The PDK used here is ASAP7 with modified .lib files: the timing, capacitance and power values were changed, while the .lef, .gds and wire RC files are unchanged. All results below are for the modified .lib, and differ from what the original PDK gives.

==> src/rtl/seq_loader_if.sv <==
// Byte-stream input and sequence-RAM write bus of one sequence loader.
interface seq_loader_if #(parameter int N = 128);
   localparam int BIT = $clog2(N);

   logic           start;
   logic [7:0]     in_data;
   logic           in_valid;
   logic           in_ready;
   logic           ram_we;
   logic [BIT-1:0] ram_addr;
   logic [8:0]     ram_din;
   logic [BIT:0]   len;
   logic           done;
   logic           err;

   modport master (
      output start, in_data, in_valid,
      input  in_ready, ram_we, ram_addr, ram_din, len, done, err
   );

   modport slave (
      input  start, in_data, in_valid,
      output in_ready, ram_we, ram_addr, ram_din, len, done, err
   );
endinterface

==> src/rtl/seq_loader.sv <==
// Loads an ASCII nucleotide stream into sequence RAM, uppercasing a/c/g/t,
// and reports length plus done/error status.
//
// state | meaning
// IDLE  | waiting for the first start after reset
// LOAD  | accepting bytes, writing nucleotides
// DONE  | newline or full RAM ended the sequence; len valid
// ERR   | non-nucleotide byte received; len holds count so far
module seq_loader #(
   parameter int N = 128
) (
   input logic        clk,
   input logic        rst,
   seq_loader_if.slave bus
);
   localparam int BIT = $clog2(N);
   localparam int CW  = BIT + 1;

   localparam logic [1:0] IDLE = 2'd0;
   localparam logic [1:0] LOAD = 2'd1;
   localparam logic [1:0] DONE = 2'd2;
   localparam logic [1:0] ERR  = 2'd3;

   logic [1:0]     state_q, state_d;
   logic [BIT:0]   count_q, count_d;
   logic [BIT:0]   len_q, len_d;
   logic           ram_we_q, ram_we_d;
   logic [BIT-1:0] ram_addr_q, ram_addr_d;
   logic [8:0]     ram_din_q, ram_din_d;

   logic           accept;
   logic           is_lower;
   logic           is_nuc;
   logic           is_nl;
   logic [7:0]     upper;
   logic [BIT:0]   count_inc;

   assign bus.in_ready = (state_q == LOAD);
   assign accept       = bus.in_valid && bus.in_ready;
   assign count_inc    = count_q + 1'b1;

   always_comb begin
      is_lower = (bus.in_data == 8'h61) || (bus.in_data == 8'h63) ||
                 (bus.in_data == 8'h67) || (bus.in_data == 8'h74);
      upper    = is_lower ? (bus.in_data - 8'h20) : bus.in_data;
      is_nuc   = (upper == 8'h41) || (upper == 8'h43) ||
                 (upper == 8'h47) || (upper == 8'h54);
      is_nl    = (bus.in_data == 8'h0A) || (bus.in_data == 8'h0D);
   end

   always_comb begin
      state_d    = state_q;
      count_d    = count_q;
      len_d      = len_q;
      ram_we_d   = 1'b0;
      ram_addr_d = ram_addr_q;
      ram_din_d  = ram_din_q;

      // start wins over any byte handshaked in the same cycle.
      if (bus.start) begin
         state_d = LOAD;
         count_d = '0;
         len_d   = '0;
      end else if (state_q == LOAD && accept) begin
         if (is_nuc) begin
            ram_we_d   = 1'b1;
            ram_addr_d = count_q[BIT-1:0];
            ram_din_d  = {1'b0, upper};
            count_d    = count_inc;
            if (count_inc == CW'(N)) begin
               state_d = DONE;
               len_d   = count_inc;
            end
         end else if (is_nl) begin
            if (count_q != '0) begin
               state_d = DONE;
               len_d   = count_q;
            end
         end else begin
            state_d = ERR;
            len_d   = count_q;
         end
      end
   end

   always_ff @(posedge clk or posedge rst) begin
      if (rst) begin
         state_q    <= IDLE;
         count_q    <= '0;
         len_q      <= '0;
         ram_we_q   <= 1'b0;
         ram_addr_q <= '0;
         ram_din_q  <= '0;
      end else begin
         state_q    <= state_d;
         count_q    <= count_d;
         len_q      <= len_d;
         ram_we_q   <= ram_we_d;
         ram_addr_q <= ram_addr_d;
         ram_din_q  <= ram_din_d;
      end
   end

   assign bus.ram_we   = ram_we_q;
   assign bus.ram_addr = ram_addr_q;
   assign bus.ram_din  = ram_din_q;
   assign bus.len      = len_q;
   assign bus.done     = (state_q == DONE);
   assign bus.err      = (state_q == ERR);
endmodule

==> src/flat_wrapper.sv <==
// flat-port wrapper written by rule: the top's interface ports become plain ports
module seq_loader_flat 
#(
   parameter int N = 128
)
  (clk, rst, bus_start, bus_in_data, bus_in_valid, bus_in_ready, bus_ram_we, bus_ram_addr, bus_ram_din, bus_len, bus_done, bus_err);
  seq_loader_if #(.N(N)) bus_i ();
  input logic clk;
  input logic rst;
  input wire logic [$bits(bus_i.start)-1:0] bus_start;
  input wire logic [$bits(bus_i.in_data)-1:0] bus_in_data;
  input wire logic [$bits(bus_i.in_valid)-1:0] bus_in_valid;
  output wire logic [$bits(bus_i.in_ready)-1:0] bus_in_ready;
  output wire logic [$bits(bus_i.ram_we)-1:0] bus_ram_we;
  output wire logic [$bits(bus_i.ram_addr)-1:0] bus_ram_addr;
  output wire logic [$bits(bus_i.ram_din)-1:0] bus_ram_din;
  output wire logic [$bits(bus_i.len)-1:0] bus_len;
  output wire logic [$bits(bus_i.done)-1:0] bus_done;
  output wire logic [$bits(bus_i.err)-1:0] bus_err;
  assign bus_i.start = bus_start;
  assign bus_i.in_data = bus_in_data;
  assign bus_i.in_valid = bus_in_valid;
  assign bus_in_ready = bus_i.in_ready;
  assign bus_ram_we = bus_i.ram_we;
  assign bus_ram_addr = bus_i.ram_addr;
  assign bus_ram_din = bus_i.ram_din;
  assign bus_len = bus_i.len;
  assign bus_done = bus_i.done;
  assign bus_err = bus_i.err;
  seq_loader #(.N(N)) u_core (.clk(clk), .rst(rst), .bus(bus_i));
endmodule
==> config.mk <==
export PLATFORM = asap7
export DESIGN_NAME = seq_loader_flat
export DESIGN_NICKNAME = d
export VERILOG_FILES = /design/src/rtl/seq_loader_if.sv /design/src/rtl/seq_loader.sv /design/src/flat_wrapper.sv
export SDC_FILE = /design/constraint.sdc
export NUM_CORES = 1
export LEC_CHECK = 0
export ABC_AREA = 1
export BUFFER_PORTS_ARGS = -buffer_cell BUFx2_ASAP7_75t_R
export CORE_MARGIN = 3
export CORE_UTILIZATION = 60
export CORNER = TC
export DETAILED_ROUTE_END_ITERATION = 10
export PLACE_DENSITY = 0.86
export RECOVER_POWER = 50
export SYNTH_ARGS = -nofsm -noshare
export SYNTH_HDL_FRONTEND = slang
export SYNTH_SLANG_ARGS = --single-unit
export TC_NLDM_LIB_FILES = /design/modified/asap7sc7p5t_AO_RVT_TT_nldm_211120.lib /design/modified/asap7sc7p5t_INVBUF_RVT_TT_nldm_220122.lib /design/modified/asap7sc7p5t_OA_RVT_TT_nldm_211120.lib /design/modified/asap7sc7p5t_SIMPLE_RVT_TT_nldm_211120.lib /design/modified/asap7sc7p5t_SEQ_RVT_TT_nldm_220123.lib
==> constraint.sdc <==
# times in ps, capacitances in fF
create_clock -name clk -period 569 [get_ports clk]
set_input_delay 85.35 -clock clk [delete_from_list [all_inputs] [get_ports clk]]
set_output_delay 85.35 -clock clk [all_outputs]
set_load 5 [all_outputs]
==> asap7_excerpts/config.mk <==
# Some lines of asap7/config.mk
# The design's config.mk overrides what is set with ?=.
export DONT_USE_CELLS          = *x1p*_ASAP7* *xp*_ASAP7*
export DONT_USE_CELLS          += SDF* ICG*
export PLACE_DENSITY ?= 0.60
export MIN_ROUTING_LAYER       ?= M2
export MIN_CLK_ROUTING_LAYER   ?= M4
export MAX_ROUTING_LAYER       ?= M7
==> asap7_excerpts/tech.lef <==
# Some lines of asap7/lef/asap7_tech_1x_201209.lef
LAYER M2
  TYPE ROUTING ;
  DIRECTION HORIZONTAL ;
  WIDTH 0.018 ;
  PITCH 0.045 0.036 ;
END M2
LAYER M3
  TYPE ROUTING ;
  DIRECTION VERTICAL ;
  PITCH 0.036 ;
  WIDTH 0.018 ;
END M3
LAYER M4
  TYPE ROUTING ;
  DIRECTION HORIZONTAL ;
  PITCH 0.048 ;
  WIDTH 0.024 ;
END M4
LAYER M5
  TYPE ROUTING ;
  DIRECTION VERTICAL ;
  PITCH 0.048 ;
  WIDTH 0.024 ;
END M5
LAYER M6
  TYPE ROUTING ;
  DIRECTION HORIZONTAL ;
  PITCH 0.064 ;
  WIDTH 0.032 ;
END M6
LAYER M7
  TYPE ROUTING ;
  DIRECTION VERTICAL ;
  PITCH 0.064 ;
  WIDTH 0.032 ;
  TYPE ROUTING ;
  DIRECTION VERTICAL ;
END M7
# Some lines of asap7/lef/asap7sc7p5t_28_R_1x_220121a.lef
SITE asap7sc7p5t
  CLASS CORE ;
  SIZE 0.054 BY 0.270 ;
END asap7sc7p5t
==> asap7_excerpts/setRC.tcl <==
# Some lines of asap7/setRC.tcl
# kohm/um and fF/um, for estimates until the routed wires are extracted.
set_layer_rc -layer M2 -resistance 4.62311E-02 -capacitance 1.84542E-01
set_layer_rc -layer M3 -resistance 3.63251E-02 -capacitance 1.53955E-01
set_layer_rc -layer M4 -resistance 2.03083E-02 -capacitance 1.89434E-01
set_layer_rc -layer M5 -resistance 1.93005E-02 -capacitance 1.71593E-01
set_layer_rc -layer M6 -resistance 1.18619E-02 -capacitance 1.76146E-01
set_layer_rc -layer M7 -resistance 1.25311E-02 -capacitance 1.47030E-01
set_wire_rc -signal -resistance 3.23151E-02 -capacitance 1.73323E-01
set_wire_rc -clock -resistance 5.13971E-02 -capacitance 1.44549E-01
==> asap7_excerpts/modified/cells.lib <==
/* Modified .lib (not the original ASAP7 values) */
/* Excerpt of the modified library that the flow read. Cells: for some kinds of gate, the type with
   the most instances after synthesis. Some cells of the worst setup path after synthesis are
   included. Some of that path's arcs have their delay table, with only the index points near the
   path's slews and loads. Of an arc's conditions, only those that set its delay on the path are
   kept. Further tables are examples, with their first few index points only. All files have the
   units and conditions of the first. Everything else is left out. */
/* /design/modified/asap7sc7p5t_AO_RVT_TT_nldm_211120.lib (modified) */
library (asap7sc7p5t_AO_RVT_TT_nldm_211120) {
  delay_model : table_lookup;
  capacitive_load_unit (1,ff);
  leakage_power_unit : "1pW";
  time_unit : "1ps";
  voltage_unit : "1V";
  nom_voltage : 0.7;
  lu_table_template (delay_template_7x7_x1) {
    variable_1 : input_net_transition;
    variable_2 : total_output_net_capacitance;
  }
  cell (AO21x1_ASAP7_75t_R) {
    area : 0.08748;
    leakage_power () {
      value : 115.266;
    }
    pin (Y) {
      direction : output;
      function : "(A1 * A2) + (B)";
      timing () {
        related_pin : "A1";
        timing_sense : positive_unate;
        timing_type : combinational;
        cell_rise (delay_template_7x7_x1) {
          index_1 ("5, 10, 20");
          index_2 ("0.72, 1.44, 2.88");
          values ( \
            "19.1845, 22.9499, 29.7921", \
            "20.4592, 24.2228, 31.0587", \
            "22.8008, 26.5684, 33.4182" \
          );
        }
      }
    }
    pin (A1) {
      direction : input;
      capacitance : 0.589387;
      rise_capacitance : 0.589387;
      fall_capacitance : 0.580328;
    }
    pin (A2) {
      direction : input;
      capacitance : 0.604221;
      rise_capacitance : 0.604221;
      fall_capacitance : 0.603787;
    }
    pin (B) {
      direction : input;
      capacitance : 0.604981;
      rise_capacitance : 0.598381;
      fall_capacitance : 0.604981;
    }
  }
}
/* /design/modified/asap7sc7p5t_INVBUF_RVT_TT_nldm_220122.lib (modified) */
library (asap7sc7p5t_INVBUF_RVT_TT_nldm_211120) {
  lu_table_template (delay_template_7x7_x1) {
    variable_1 : input_net_transition;
    variable_2 : total_output_net_capacitance;
  }
  power_lut_template (power_template_7x7_x1) {
    variable_1 : input_transition_time;
    variable_2 : total_output_net_capacitance;
  }
  cell (BUFx2_ASAP7_75t_R) {
    area : 0.0729;
    leakage_power () {
      value : 137.79;
    }
    pin (Y) {
      direction : output;
      function : "A";
    }
    pin (A) {
      direction : input;
      capacitance : 0.539622;
      rise_capacitance : 0.539622;
      fall_capacitance : 0.539572;
    }
  }
  cell (BUFx6f_ASAP7_75t_R) {
    area : 0.1458;
    pin (Y) {
      direction : output;
      function : "A";
      timing () {
        related_pin : "A";
        timing_sense : positive_unate;
        timing_type : combinational;
        cell_fall (delay_template_7x7_x1) {
          index_1 ("5, 10, 20");
          index_2 ("5.76, 11.52");
          values ( \
            "12.8541, 15.5235", \
            "14.1547, 16.8296", \
            "16.67, 19.3452" \
          );
        }
      }
    }
    pin (A) {
      direction : input;
      capacitance : 1.2149;
      rise_capacitance : 1.21371;
      fall_capacitance : 1.2149;
    }
  }
  cell (INVx1_ASAP7_75t_R) {
    area : 0.04374;
    leakage_power () {
      value : 26.6026;
    }
    pin (Y) {
      direction : output;
      function : "!A";
      internal_power () {
        related_pin : "A";
        rise_power (power_template_7x7_x1) {
          index_1 ("5, 10");
          index_2 ("0.72, 1.44");
          values ( \
            "0.0741614, 0.0761018", \
            "0.0709046, 0.0727352" \
          );
        }
      }
    }
    pin (A) {
      direction : input;
      capacitance : 0.669522;
      rise_capacitance : 0.669522;
      fall_capacitance : 0.669219;
    }
  }
  cell (INVx5_ASAP7_75t_R) {
    area : 0.10206;
    pin (Y) {
      direction : output;
      function : "!A";
      timing () {
        related_pin : "A";
        timing_sense : negative_unate;
        timing_type : combinational;
        cell_fall (delay_template_7x7_x1) {
          index_1 ("20, 40, 80");
          index_2 ("2.88, 5.76, 11.52");
          values ( \
            "9.08906, 12.0238, 16.5565", \
            "11.8445, 15.9521, 22.1863", \
            "15.3, 20.946, 29.5649" \
          );
        }
      }
    }
    pin (A) {
      direction : input;
      capacitance : 3.14009;
      rise_capacitance : 3.13951;
      fall_capacitance : 3.14009;
    }
  }
}
/* /design/modified/asap7sc7p5t_OA_RVT_TT_nldm_211120.lib (modified) */
library (asap7sc7p5t_OA_RVT_TT_nldm_211120) {
  lu_table_template (delay_template_7x7_x1) {
    variable_1 : input_net_transition;
    variable_2 : total_output_net_capacitance;
  }
  power_lut_template (power_template_7x7_x1) {
    variable_1 : input_transition_time;
    variable_2 : total_output_net_capacitance;
  }
  cell (OAI21x1_ASAP7_75t_R) {
    area : 0.11664;
    leakage_power () {
      value : 141.486;
    }
    pin (Y) {
      direction : output;
      function : "(!A1 * !A2) + (!B)";
      timing () {
        related_pin : "B";
        timing_sense : negative_unate;
        timing_type : combinational;
        when : "(!A1 * A2)";
        cell_fall (delay_template_7x7_x1) {
          index_1 ("5, 10, 20, 40");
          index_2 ("1.44, 2.88, 5.76");
          values ( \
            "6.86063, 9.61739, 15.0582", \
            "7.84245, 10.6272, 16.1198", \
            "9.90416, 12.7862, 18.1933", \
            "12.8327, 16.5413, 22.6938" \
          );
        }
      }
      internal_power () {
        related_pin : "B";
        when : "(!A1 * A2)";
        rise_power (power_template_7x7_x1) {
          index_1 ("5, 10");
          index_2 ("0.72, 1.44");
          values ( \
            "0.265212, 0.268061", \
            "0.257487, 0.262646" \
          );
        }
      }
    }
    pin (A1) {
      direction : input;
      capacitance : 1.10128;
      rise_capacitance : 1.10128;
      fall_capacitance : 1.08608;
    }
    pin (A2) {
      direction : input;
      capacitance : 0.942972;
      rise_capacitance : 0.942972;
      fall_capacitance : 0.942898;
    }
    pin (B) {
      direction : input;
      capacitance : 1.23818;
      rise_capacitance : 1.23606;
      fall_capacitance : 1.23818;
    }
  }
}
/* /design/modified/asap7sc7p5t_SIMPLE_RVT_TT_nldm_211120.lib (modified) */
library (asap7sc7p5t_SIMPLE_RVT_TT_nldm_211120) {
  lu_table_template (delay_template_7x7_x1) {
    variable_1 : input_net_transition;
    variable_2 : total_output_net_capacitance;
  }
  cell (AND2x4_ASAP7_75t_R) {
    area : 0.1458;
    leakage_power () {
      value : 275.607;
    }
    pin (Y) {
      direction : output;
      function : "(A * B)";
    }
    pin (A) {
      direction : input;
      capacitance : 1.27853;
      rise_capacitance : 1.27853;
      fall_capacitance : 1.25018;
    }
    pin (B) {
      direction : input;
      capacitance : 1.23302;
      rise_capacitance : 1.23181;
      fall_capacitance : 1.23302;
    }
  }
  cell (AND3x1_ASAP7_75t_R) {
    area : 0.08748;
    pin (Y) {
      direction : output;
      function : "(A * B * C)";
      timing () {
        related_pin : "A";
        timing_sense : positive_unate;
        timing_type : combinational;
        cell_rise (delay_template_7x7_x1) {
          index_1 ("10, 20");
          index_2 ("0.72, 1.44, 2.88");
          values ( \
            "19.9511, 23.2447, 28.7438", \
            "22.416, 25.6148, 31.1681" \
          );
        }
      }
    }
    pin (A) {
      direction : input;
      capacitance : 0.737194;
      rise_capacitance : 0.736378;
      fall_capacitance : 0.737194;
    }
    pin (B) {
      direction : input;
      capacitance : 0.691269;
      rise_capacitance : 0.691269;
      fall_capacitance : 0.676376;
    }
    pin (C) {
      direction : input;
      capacitance : 0.690362;
      rise_capacitance : 0.690362;
      fall_capacitance : 0.674096;
    }
  }
  cell (NAND2x1_ASAP7_75t_R) {
    area : 0.08748;
    leakage_power () {
      value : 47.4425;
    }
    pin (Y) {
      direction : output;
      function : "(!A) + (!B)";
    }
    pin (A) {
      direction : input;
      capacitance : 0.990183;
      rise_capacitance : 0.990183;
      fall_capacitance : 0.953971;
    }
    pin (B) {
      direction : input;
      capacitance : 0.990331;
      rise_capacitance : 0.988843;
      fall_capacitance : 0.990331;
    }
  }
  cell (NAND2x2_ASAP7_75t_R) {
    area : 0.1458;
    pin (Y) {
      direction : output;
      function : "(!A) + (!B)";
      timing () {
        related_pin : "B";
        timing_sense : negative_unate;
        timing_type : combinational;
        cell_rise (delay_template_7x7_x1) {
          index_1 ("20, 40, 80");
          index_2 ("1.44, 2.88");
          values ( \
            "14.5269, 18.2728", \
            "19.4241, 24.4581", \
            "26.3818, 33.3696" \
          );
        }
      }
    }
    pin (A) {
      direction : input;
      capacitance : 1.92205;
      rise_capacitance : 1.92205;
      fall_capacitance : 1.84754;
    }
    pin (B) {
      direction : input;
      capacitance : 2.03952;
      rise_capacitance : 2.03814;
      fall_capacitance : 2.03952;
    }
  }
  cell (NOR2x1_ASAP7_75t_R) {
    area : 0.08748;
    leakage_power () {
      value : 39.3901;
    }
    pin (Y) {
      direction : output;
      function : "(!A * !B)";
    }
    pin (A) {
      direction : input;
      capacitance : 1.14155;
      rise_capacitance : 1.09867;
      fall_capacitance : 1.14155;
    }
    pin (B) {
      direction : input;
      capacitance : 1.15959;
      rise_capacitance : 1.15959;
      fall_capacitance : 1.15677;
    }
  }
  cell (NOR2x2_ASAP7_75t_R) {
    area : 0.1458;
    pin (Y) {
      direction : output;
      function : "(!A * !B)";
      timing () {
        related_pin : "B";
        timing_sense : negative_unate;
        timing_type : combinational;
        cell_rise (delay_template_7x7_x1) {
          index_1 ("5, 10, 20");
          index_2 ("2.88, 5.76, 11.52");
          values ( \
            "11.4757, 17.352, 28.8377", \
            "13.1309, 19.0226, 30.5294", \
            "16.3302, 22.2235, 33.8205" \
          );
        }
      }
    }
    pin (A) {
      direction : input;
      capacitance : 2.2011;
      rise_capacitance : 2.12341;
      fall_capacitance : 2.2011;
    }
    pin (B) {
      direction : input;
      capacitance : 2.33795;
      rise_capacitance : 2.33795;
      fall_capacitance : 2.32961;
    }
  }
  cell (OR2x2_ASAP7_75t_R) {
    area : 0.08748;
    pin (Y) {
      direction : output;
      function : "(A) + (B)";
      timing () {
        related_pin : "B";
        timing_sense : positive_unate;
        timing_type : combinational;
        cell_fall (delay_template_7x7_x1) {
          index_1 ("10, 20");
          index_2 ("1.44, 2.88");
          values ( \
            "14.9412, 17.064", \
            "16.9395, 19.0626" \
          );
        }
      }
    }
    pin (A) {
      direction : input;
      capacitance : 0.552322;
      rise_capacitance : 0.540049;
      fall_capacitance : 0.552322;
    }
    pin (B) {
      direction : input;
      capacitance : 0.567633;
      rise_capacitance : 0.567633;
      fall_capacitance : 0.566319;
    }
  }
  cell (OR3x1_ASAP7_75t_R) {
    area : 0.08748;
    leakage_power () {
      value : 85.9443;
    }
    pin (Y) {
      direction : output;
      function : "(A) + (B) + (C)";
    }
    pin (A) {
      direction : input;
      capacitance : 0.644745;
      rise_capacitance : 0.644745;
      fall_capacitance : 0.642459;
    }
    pin (B) {
      direction : input;
      capacitance : 0.602838;
      rise_capacitance : 0.5905;
      fall_capacitance : 0.602838;
    }
    pin (C) {
      direction : input;
      capacitance : 0.603149;
      rise_capacitance : 0.589661;
      fall_capacitance : 0.603149;
    }
  }
  cell (TIEHIx1_ASAP7_75t_R) {
    area : 0.04374;
    leakage_power () {
      value : 0.57871;
    }
    pin (H) {
      direction : output;
      function : "1";
    }
  }
  cell (XOR2x2_ASAP7_75t_R) {
    area : 0.16038;
    leakage_power () {
      value : 136.398;
    }
    pin (Y) {
      direction : output;
      function : "(A * !B) + (!A * B)";
      timing () {
        related_pin : "A";
        timing_sense : positive_unate;
        timing_type : combinational;
        when : "!B";
        cell_rise (delay_template_7x7_x1) {
          index_1 ("5, 10");
          index_2 ("1.44, 2.88");
          values ( \
            "18.3659, 21.4806", \
            "19.3276, 22.4403" \
          );
        }
      }
    }
    pin (A) {
      direction : input;
      capacitance : 1.0958;
      rise_capacitance : 0.998585;
      fall_capacitance : 1.0958;
    }
    pin (B) {
      direction : input;
      capacitance : 1.15672;
      rise_capacitance : 1.15672;
      fall_capacitance : 1.14756;
    }
  }
}
/* /design/modified/asap7sc7p5t_SEQ_RVT_TT_nldm_220123.lib (modified) */
library (asap7sc7p5t_SEQ_RVT_TT_nldm_220123) {
  lu_table_template (delay_template_7x7) {
    variable_1 : input_net_transition;
    variable_2 : total_output_net_capacitance;
  }
  power_lut_template (passive_power_template_7x1) {
    variable_1 : input_transition_time;
  }
  cell (DFFASRHQNx1_ASAP7_75t_R) {
    area : 0.37908;
    leakage_power () {
      value : 187.561;
    }
    pin (QN) {
      direction : output;
      function : "IQN";
      timing () {
        related_pin : "CLK";
        timing_sense : non_unate;
        timing_type : rising_edge;
        cell_rise (delay_template_7x7) {
          index_1 ("5, 10, 20");
          index_2 ("0.72, 1.44, 2.88");
          values ( \
            "56.4146, 62.1199, 71.5018", \
            "58.3118, 64.0152, 73.4034", \
            "62.0027, 67.7251, 77.1033" \
          );
        }
      }
    }
    pin (CLK) {
      direction : input;
      capacitance : 0.634172;
      rise_capacitance : 0.634172;
      fall_capacitance : 0.631702;
      internal_power () {
        when : "(!D * !RESETN * !SETN * !QN)";
        rise_power (passive_power_template_7x1) {
          index_1 ("5, 10");
          values ( \
            "0.253663, 0.250903" \
          );
        }
      }
    }
    pin (D) {
      direction : input;
      capacitance : 0.7695;
      rise_capacitance : 0.7695;
      fall_capacitance : 0.765494;
    }
    pin (RESETN) {
      direction : input;
      capacitance : 1.01351;
      rise_capacitance : 1.01351;
      fall_capacitance : 1.01013;
    }
    pin (SETN) {
      direction : input;
      capacitance : 1.47885;
      rise_capacitance : 1.47582;
      fall_capacitance : 1.47885;
    }
    ff (IQN,IQNN) {
      clear : "!SETN";
      clocked_on : "CLK";
      next_state : "!D";
      preset : "!RESETN";
    }
  }
}
Results with the modified .lib:
======== Word level (Yosys, flattened, before mapping) ========
Cells that the tools add are included.
word-level totals
  word-level logic and storage cells ...... 59
  bits in registers ....................... 34
  input bits .............................. 12
cells by class
  add/subtract/negate cells ............... 2
  multiplexer cells ....................... 19
  reductions and logical operators ........ 15
  bitwise logic cells ..................... 1
  equality and inequality tests ........... 16
operators by type and width
  operator                                              count
  2-to-1 mux 8 bit                                      10
  equality test 8 x 7 -> 1 bit (second input constant)  8
  equality test 8 x 4 -> 1 bit (second input constant)  2
  2-to-1 mux 2 bit                                      6
  adder 8 x 1 -> 8 bit (second input constant)          1
  equality test 8 bit (second input constant)           1
  nonzero test 8 bit                                    1
  subtractor 8 x 6 -> 8 bit (second input constant)     1
  logical OR 1 bit                                      7
  AND reduction 3 bit                                   2
  equality test 2 bit (second input constant)           2
  != test 4 x 3 -> 1 bit (second input constant)        1
  nonzero test 2 bit                                    2
  2-to-1 mux 1 bit                                      3
  != test 3 bit (second input constant)                 1
  equality test 2 x 1 -> 1 bit (second input constant)  1
  logical AND 1 bit                                     2
  AND reduction 2 bit                                   1
  inverter 1 bit                                        1

======== Longest topological paths before layout ========
  depth after elaboration ................. 12
  mapped depth ............................ 9
  mapped depth without buffers ............ 9

======== Least setup slack after synthesis ========
No wires, ideal clock.
  kind .................................... input-to-reg
  from .................................... input port bus_in_data[3]
  to ...................................... register u_core.ram_din_q[6], in the netlist u_core.bus.ram_din[6]
  path slack .............................. 317.0 ps
  stages .................................. 8
  library setup time ...................... 31.2 ps
  data arrival time ....................... 220.8 ps
  required time ........................... 537.8 ps
  path through ............................ INVx1 AND3x1 OAI21x1 OR2x2 BUFx6f NOR2x2 INVx5 NAND2x2
between the ends
  cells in the longest elaborated chain, start to end .. 10
  elaborated cells on any way between the ends .. 17
ends and longest elaborated chain
  element                                                            RTL line            RTL
  start, declared                                                    flat_wrapper.sv:11  input wire logic [$bits(bus_i.in_data)-1:0] bus_in_data;
  branches (longest 4 deep; another with subtractor 8 x 6 -> 8 bit)  -
  2-to-1 mux 8 bit (*)                                               seq_loader.sv:45    upper = is_lower ? (bus.in_data - 8'h20) : bus.in_data;
  equality test 8 x 7 -> 1 bit                                       seq_loader.sv:46    is_nuc = (upper == 8'h41) || (upper == 8'h43) ||
  logical OR 1 bit (2 in series)                                     seq_loader.sv:46
  logical OR 1 bit                                                   seq_loader.sv:47    (upper == 8'h47) || (upper == 8'h54);
  AND reduction 3 bit (no source line)                               -
  end signal, assigned                                               seq_loader.sv:100   ram_din_q <= ram_din_d;
  end, declared                                                      seq_loader.sv:29    logic [8:0] ram_din_q, ram_din_d;
Every way passes the cells marked *.
A chain may end at the register's enable or synchronous reset.

======== Final worst setup path ========
  from .................................... register u_core.state_q[1]
  to ...................................... register u_core.ram_addr_q[1], in the netlist u_core.bus.ram_addr[1]
between the ends
  cells in the longest elaborated chain, start to end .. 4
ends and longest elaborated chain
  element                                   RTL line                            RTL
  start, declared                           seq_loader.sv:24                    logic [1:0] state_q, state_d;
  start signal, assigned                    seq_loader.sv:95                    state_q <= state_d;
  equality test 2 x 1 -> 1 bit (*)          seq_loader.sv:38, seq_loader.sv:64
  logical AND 1 bit                         seq_loader.sv:39                    assign accept = bus.in_valid && bus.in_ready;
  logical AND 1 bit (*)                     seq_loader.sv:64                    end else if (state_q == LOAD && accept) begin
  AND reduction 3 bit (no source line) (*)  -
  end signal, assigned                      seq_loader.sv:99                    ram_addr_q <= ram_addr_d;
  end, declared                             seq_loader.sv:28                    logic [BIT-1:0] ram_addr_q, ram_addr_d;
Mark *: on every way between the ends. The rest lies on a longest branch, timed or not.

======== The excerpt's cells in the synthesized netlist ========
cells by type
  cell                          count  area of all instances (sq um)
  INVx1                         41     1.793
  DFFASRHQNx1                   34     12.889
  OAI21x1                       26     3.033
  OR3x1                         15     1.312
  NOR2x1                        8      0.700
  NAND2x1                       7      0.612
  XOR2x2                        6      0.962
  OR2x2                         6      0.525
  BUFx2                         6      0.437
  BUFx6f                        2      0.292
  NOR2x2                        2      0.292
  AND2x4                        1      0.146
  NAND2x2                       1      0.146
  INVx5                         1      0.102
  AND3x1                        1      0.087
  AO21x1                        1      0.087
  TIEHIx1                       1      0.044
  types not in the excerpt (8)  38     4.170
  total                         197    27.629

======== Worst setup path after synthesis, arc by arc ========
No wires, ideal clock.
launch
  kind .................................... input-to-reg
  input arrival ........................... 85.4 ps
arc by arc
  cell     timing arc  edges       input transition (ps)  load (fF)  cell delay (ps)
  INVx1    A->Y        fall->rise  0.0                    1.33       7.7
  AND3x1   A->Y        rise->rise  13.4                   1.24       23.1
  OAI21x1  B->Y        rise->fall  14.8                   3.36       12.6
  OR2x2    B->Y        fall->fall  17.5                   1.21       16.1
  BUFx6f   A->Y        fall->fall  6.5                    9.17       14.8
  NOR2x2   B->Y        fall->rise  10.7                   9.98       27.7
  INVx5    A->Y        rise->fall  48.5                   8.40       20.1
  NAND2x2  B->Y        fall->rise  22.6                   0.77       13.3
at the end point
  data arrival time ....................... 220.8 ps
  required time ........................... 537.8 ps
  path slack .............................. 317.0 ps

Results with the modified .lib:
==> impl_metrics.yaml <==
power:
  peakVddDrop_mv: 1.20
  swShare: 0.454
  power.internal_mw: 0.0711
  power_frac_seq: 0.412
  p_sw_mw: 0.0591
  combPwrFrac: 0.295
  p_leak_nw: 19.7
  p_clk_frac: 0.292
  powerDensity_mw_per_mm2: 3960
worst_setup_path:
  r2r_slack_ps: 257
  critPathLaunch: "u_core.state_q[1]"
  endpoint_kind: "flip-flop"
  worstPathRequired_ps: 589
  r2r-start: "u_core.state_q[1]"
  critPathMaxFanout: 17
  startpoint_type: "flip-flop"
  critPathKind: "flip-flop to flip-flop"
  reg2regPathDepth: 6
  cp_data_arrival_time_ps: 332
  reg2reg_to: "u_core.bus.ram_addr[1]"
place:
  gp_congestion: 0.492
  portBuffers: 38
  dp_hpwl_um: 431
clocking:
  cts_inserted_buffers: 5
  clk_pin_slew_ps: 26
  cts_hold_buf: 0
  cts_resized: 0
  clk_latency_ps: 38
  cts-root-buf: "BUFx2"
  cts.sinks: 34
  cts_buffer_depth: 2
  cts_tree: "built"
  cts_setup_buffers: 0
  cts_htree_levels: 2
sta:
  final-hold-violation-count: 0
  slew_viol_final: 35
  finalSetupViolCount: 0
  max_freq_ghz: 3.20
  min_period_ps: 312
  worstMarginPinSlew_ps: 376
  setup_tns_ps: 0
  fin_crit_sh: 0.548
  rsz0062_at_grt: "false"
  slew_headroom: -0.174
  skew_ps: 3.88
  holdWs_ps: 49.7
route:
  wl_um: 525
  post_drt_wl_per_cell_um: 1.68
  drc: 0
  drt-initial-drc-count: 39
  routed-via-count: 1833
  antenna_left: 0
  drt_first_pass_iters: 2
  avgViaCountPerCell: 5.86
cells_and_area:
  utilization: 0.751
  drive_gt1_frac: 0.313
  syn2layout_area_growth_pct: 18.9
  antenna_cells: 0
  nets: 277
grt:
  track_usage: 0.0404
  grt_max_degree: 35
  grt_overflow: 0
  grt_first_pass_wirelength_um: 847
  grt_pass1_vias: 1724
synthesis:
  synth_seq_area_share: 0.466
  synth-seq-cells: 34
  synth.avg_cell_area_um2: 0.140
  syn_inst: 197
  yosysWarnings: 1
  ys_types: 25
  synth_area_um2: 27.6
hold_path:
  min_to: "u_core.state_q[1]"
  worstHoldPathCells: 2
  hp-class: "input port to flip-flop"
  hp-start: "bus_start"
floorplan:
  start_util: 0.632
  die_width_um: 12.8
  die_area_um2: 163
  fp.coreArea_um2: 43.7
  dieHeight_um: 12.8
  num_io_pins: 40
  row_count: 24
status:
  status: "complete, but fails checks"
  violations: "slew limit"
flow_run:
  max_cap_viol_count: 0
kinds of logic after synthesis:
| group | share of synthesized area |
|---|---|
| buffers and inverters | 0.110 |
| AO/OA/AOI/OAI | 0.226 |
| AND/OR/NAND/NOR | 0.160 |
| flip-flops | 0.466 |
| XOR/XNOR | 0.0348 |
| other | 0.00317 |
flip-flops by register name, summed over array words and instances (netlist names):
signal	flops
u_core.bus.len	8
u_core.bus.ram_din	8
u_core.count_q	8
u_core.bus.ram_addr	7
u_core.state_q	2
u_core.bus.ram_we	1
metrics by stage:
step                instances  setup slack, ps  area (um^2)  total power, mW
global placement          306              265         32.4           0.0936
global route              313              242         32.8            0.136
finish                    313              257         32.8            0.130
floorplan                 230              317         29.1           0.0842
CTS                       313              259         32.9            0.132
detailed placement        306              263         32.4           0.0941
power by group through the flow:
stage	Clock (mW)	Combinational (mW)	Sequential [mW]
2_1_floorplan	0	0.0294	0.0548
3_3_place_gp	0	0.0386	0.0550
3_5_place_dp	0	0.0389	0.0551
4_1_cts	0.0389	0.0390	0.0537
5_1_grt	0.0411	0.0407	0.0540
6_report	0.0381	0.0385	0.0537
critical path: stages, from the launching register on:
cell and delay (ps):
DFFASRHQNx1 87, INVx2 25, NOR2x2 14, NAND2x1 53, NOR2x2 66, NAND2x1 26
OA21x2 17
how the worst max path moves through the flow:
stage                                   endpoint  cells after the start
after CTS                 u_core.bus.ram_addr[1]                      6
final                     u_core.bus.ram_addr[1]                      6
after global routing      u_core.bus.ram_addr[1]                      6
after global placement     u_core.bus.ram_din[6]                      9
after detailed placement   u_core.bus.ram_din[6]                      9
after floorplan            u_core.bus.ram_din[6]                      8
layout by cell type, fill, tap and decap left out, types with 5 or more instances in the layout:
| cell | Yosys | final |
|---|---|---|
| OR2x2 | 6 | 6 |
| OAI21x1 | 26 | 26 |
| NOR2x1 | 8 | 8 |
| OR3x1 | 15 | 15 |
| XOR2x2 | 6 | 6 |
| OR4x1 | 5 | 5 |
| BUFx2 | 6 | 43 |
| OAI22x1 | 9 | 9 |
| DFFASRHQNx1 | 34 | 34 |
| INVx1 | 41 | 41 |
| NAND2x1 | 7 | 7 |
| OA21x2 | 12 | 12 |
| TIEHIx1 | 1 | 34 |
layer usage:
layer	part of all wire	wire length (um)	GRT usage	vias to the layer above
M7	0	0	0	-
M6	0	0	0	0
M5	0.055	29	0.0177	0
M4	0.13	70	0.0254	27
M3	0.49	256	0.0783	97
M2	0.32	169	0.0769	986
M1	-	-	-	723
synth_stat cells, drive strengths merged:
cell type / n / area [um^2]
AND2: 2 / 0.233
AND3: 1 / 0.0875
AO21: 1 / 0.0875
BUF: 10 / 0.904
DFFASRHQN: 34 / 12.9
INV: 46 / 2.13
NAND2: 8 / 0.758
NOR2: 10 / 0.991
OA21: 12 / 1.22
OA22: 4 / 0.583
OAI21: 26 / 3.03
OAI22: 9 / 1.31
OR2: 6 / 0.525
OR3: 15 / 1.31
OR4: 5 / 0.510
TIEHI: 1 / 0.0437
TIELO: 1 / 0.0437
XOR2: 6 / 0.962
area by class of cell:
type	instances	area, um^2
Clock buffer	5	0.365
Inverter	46	2.13
Clock inverter	2	0.146
Timing Repair Buffer	38	2.77
Fill cell	241	10.9
Sequential cell	34	12.9
Multi-Input combinational cell	105	11.6
Tap cell	48	1.40
Tie cell	35	1.53
Power figures use the tool's default switching activity.
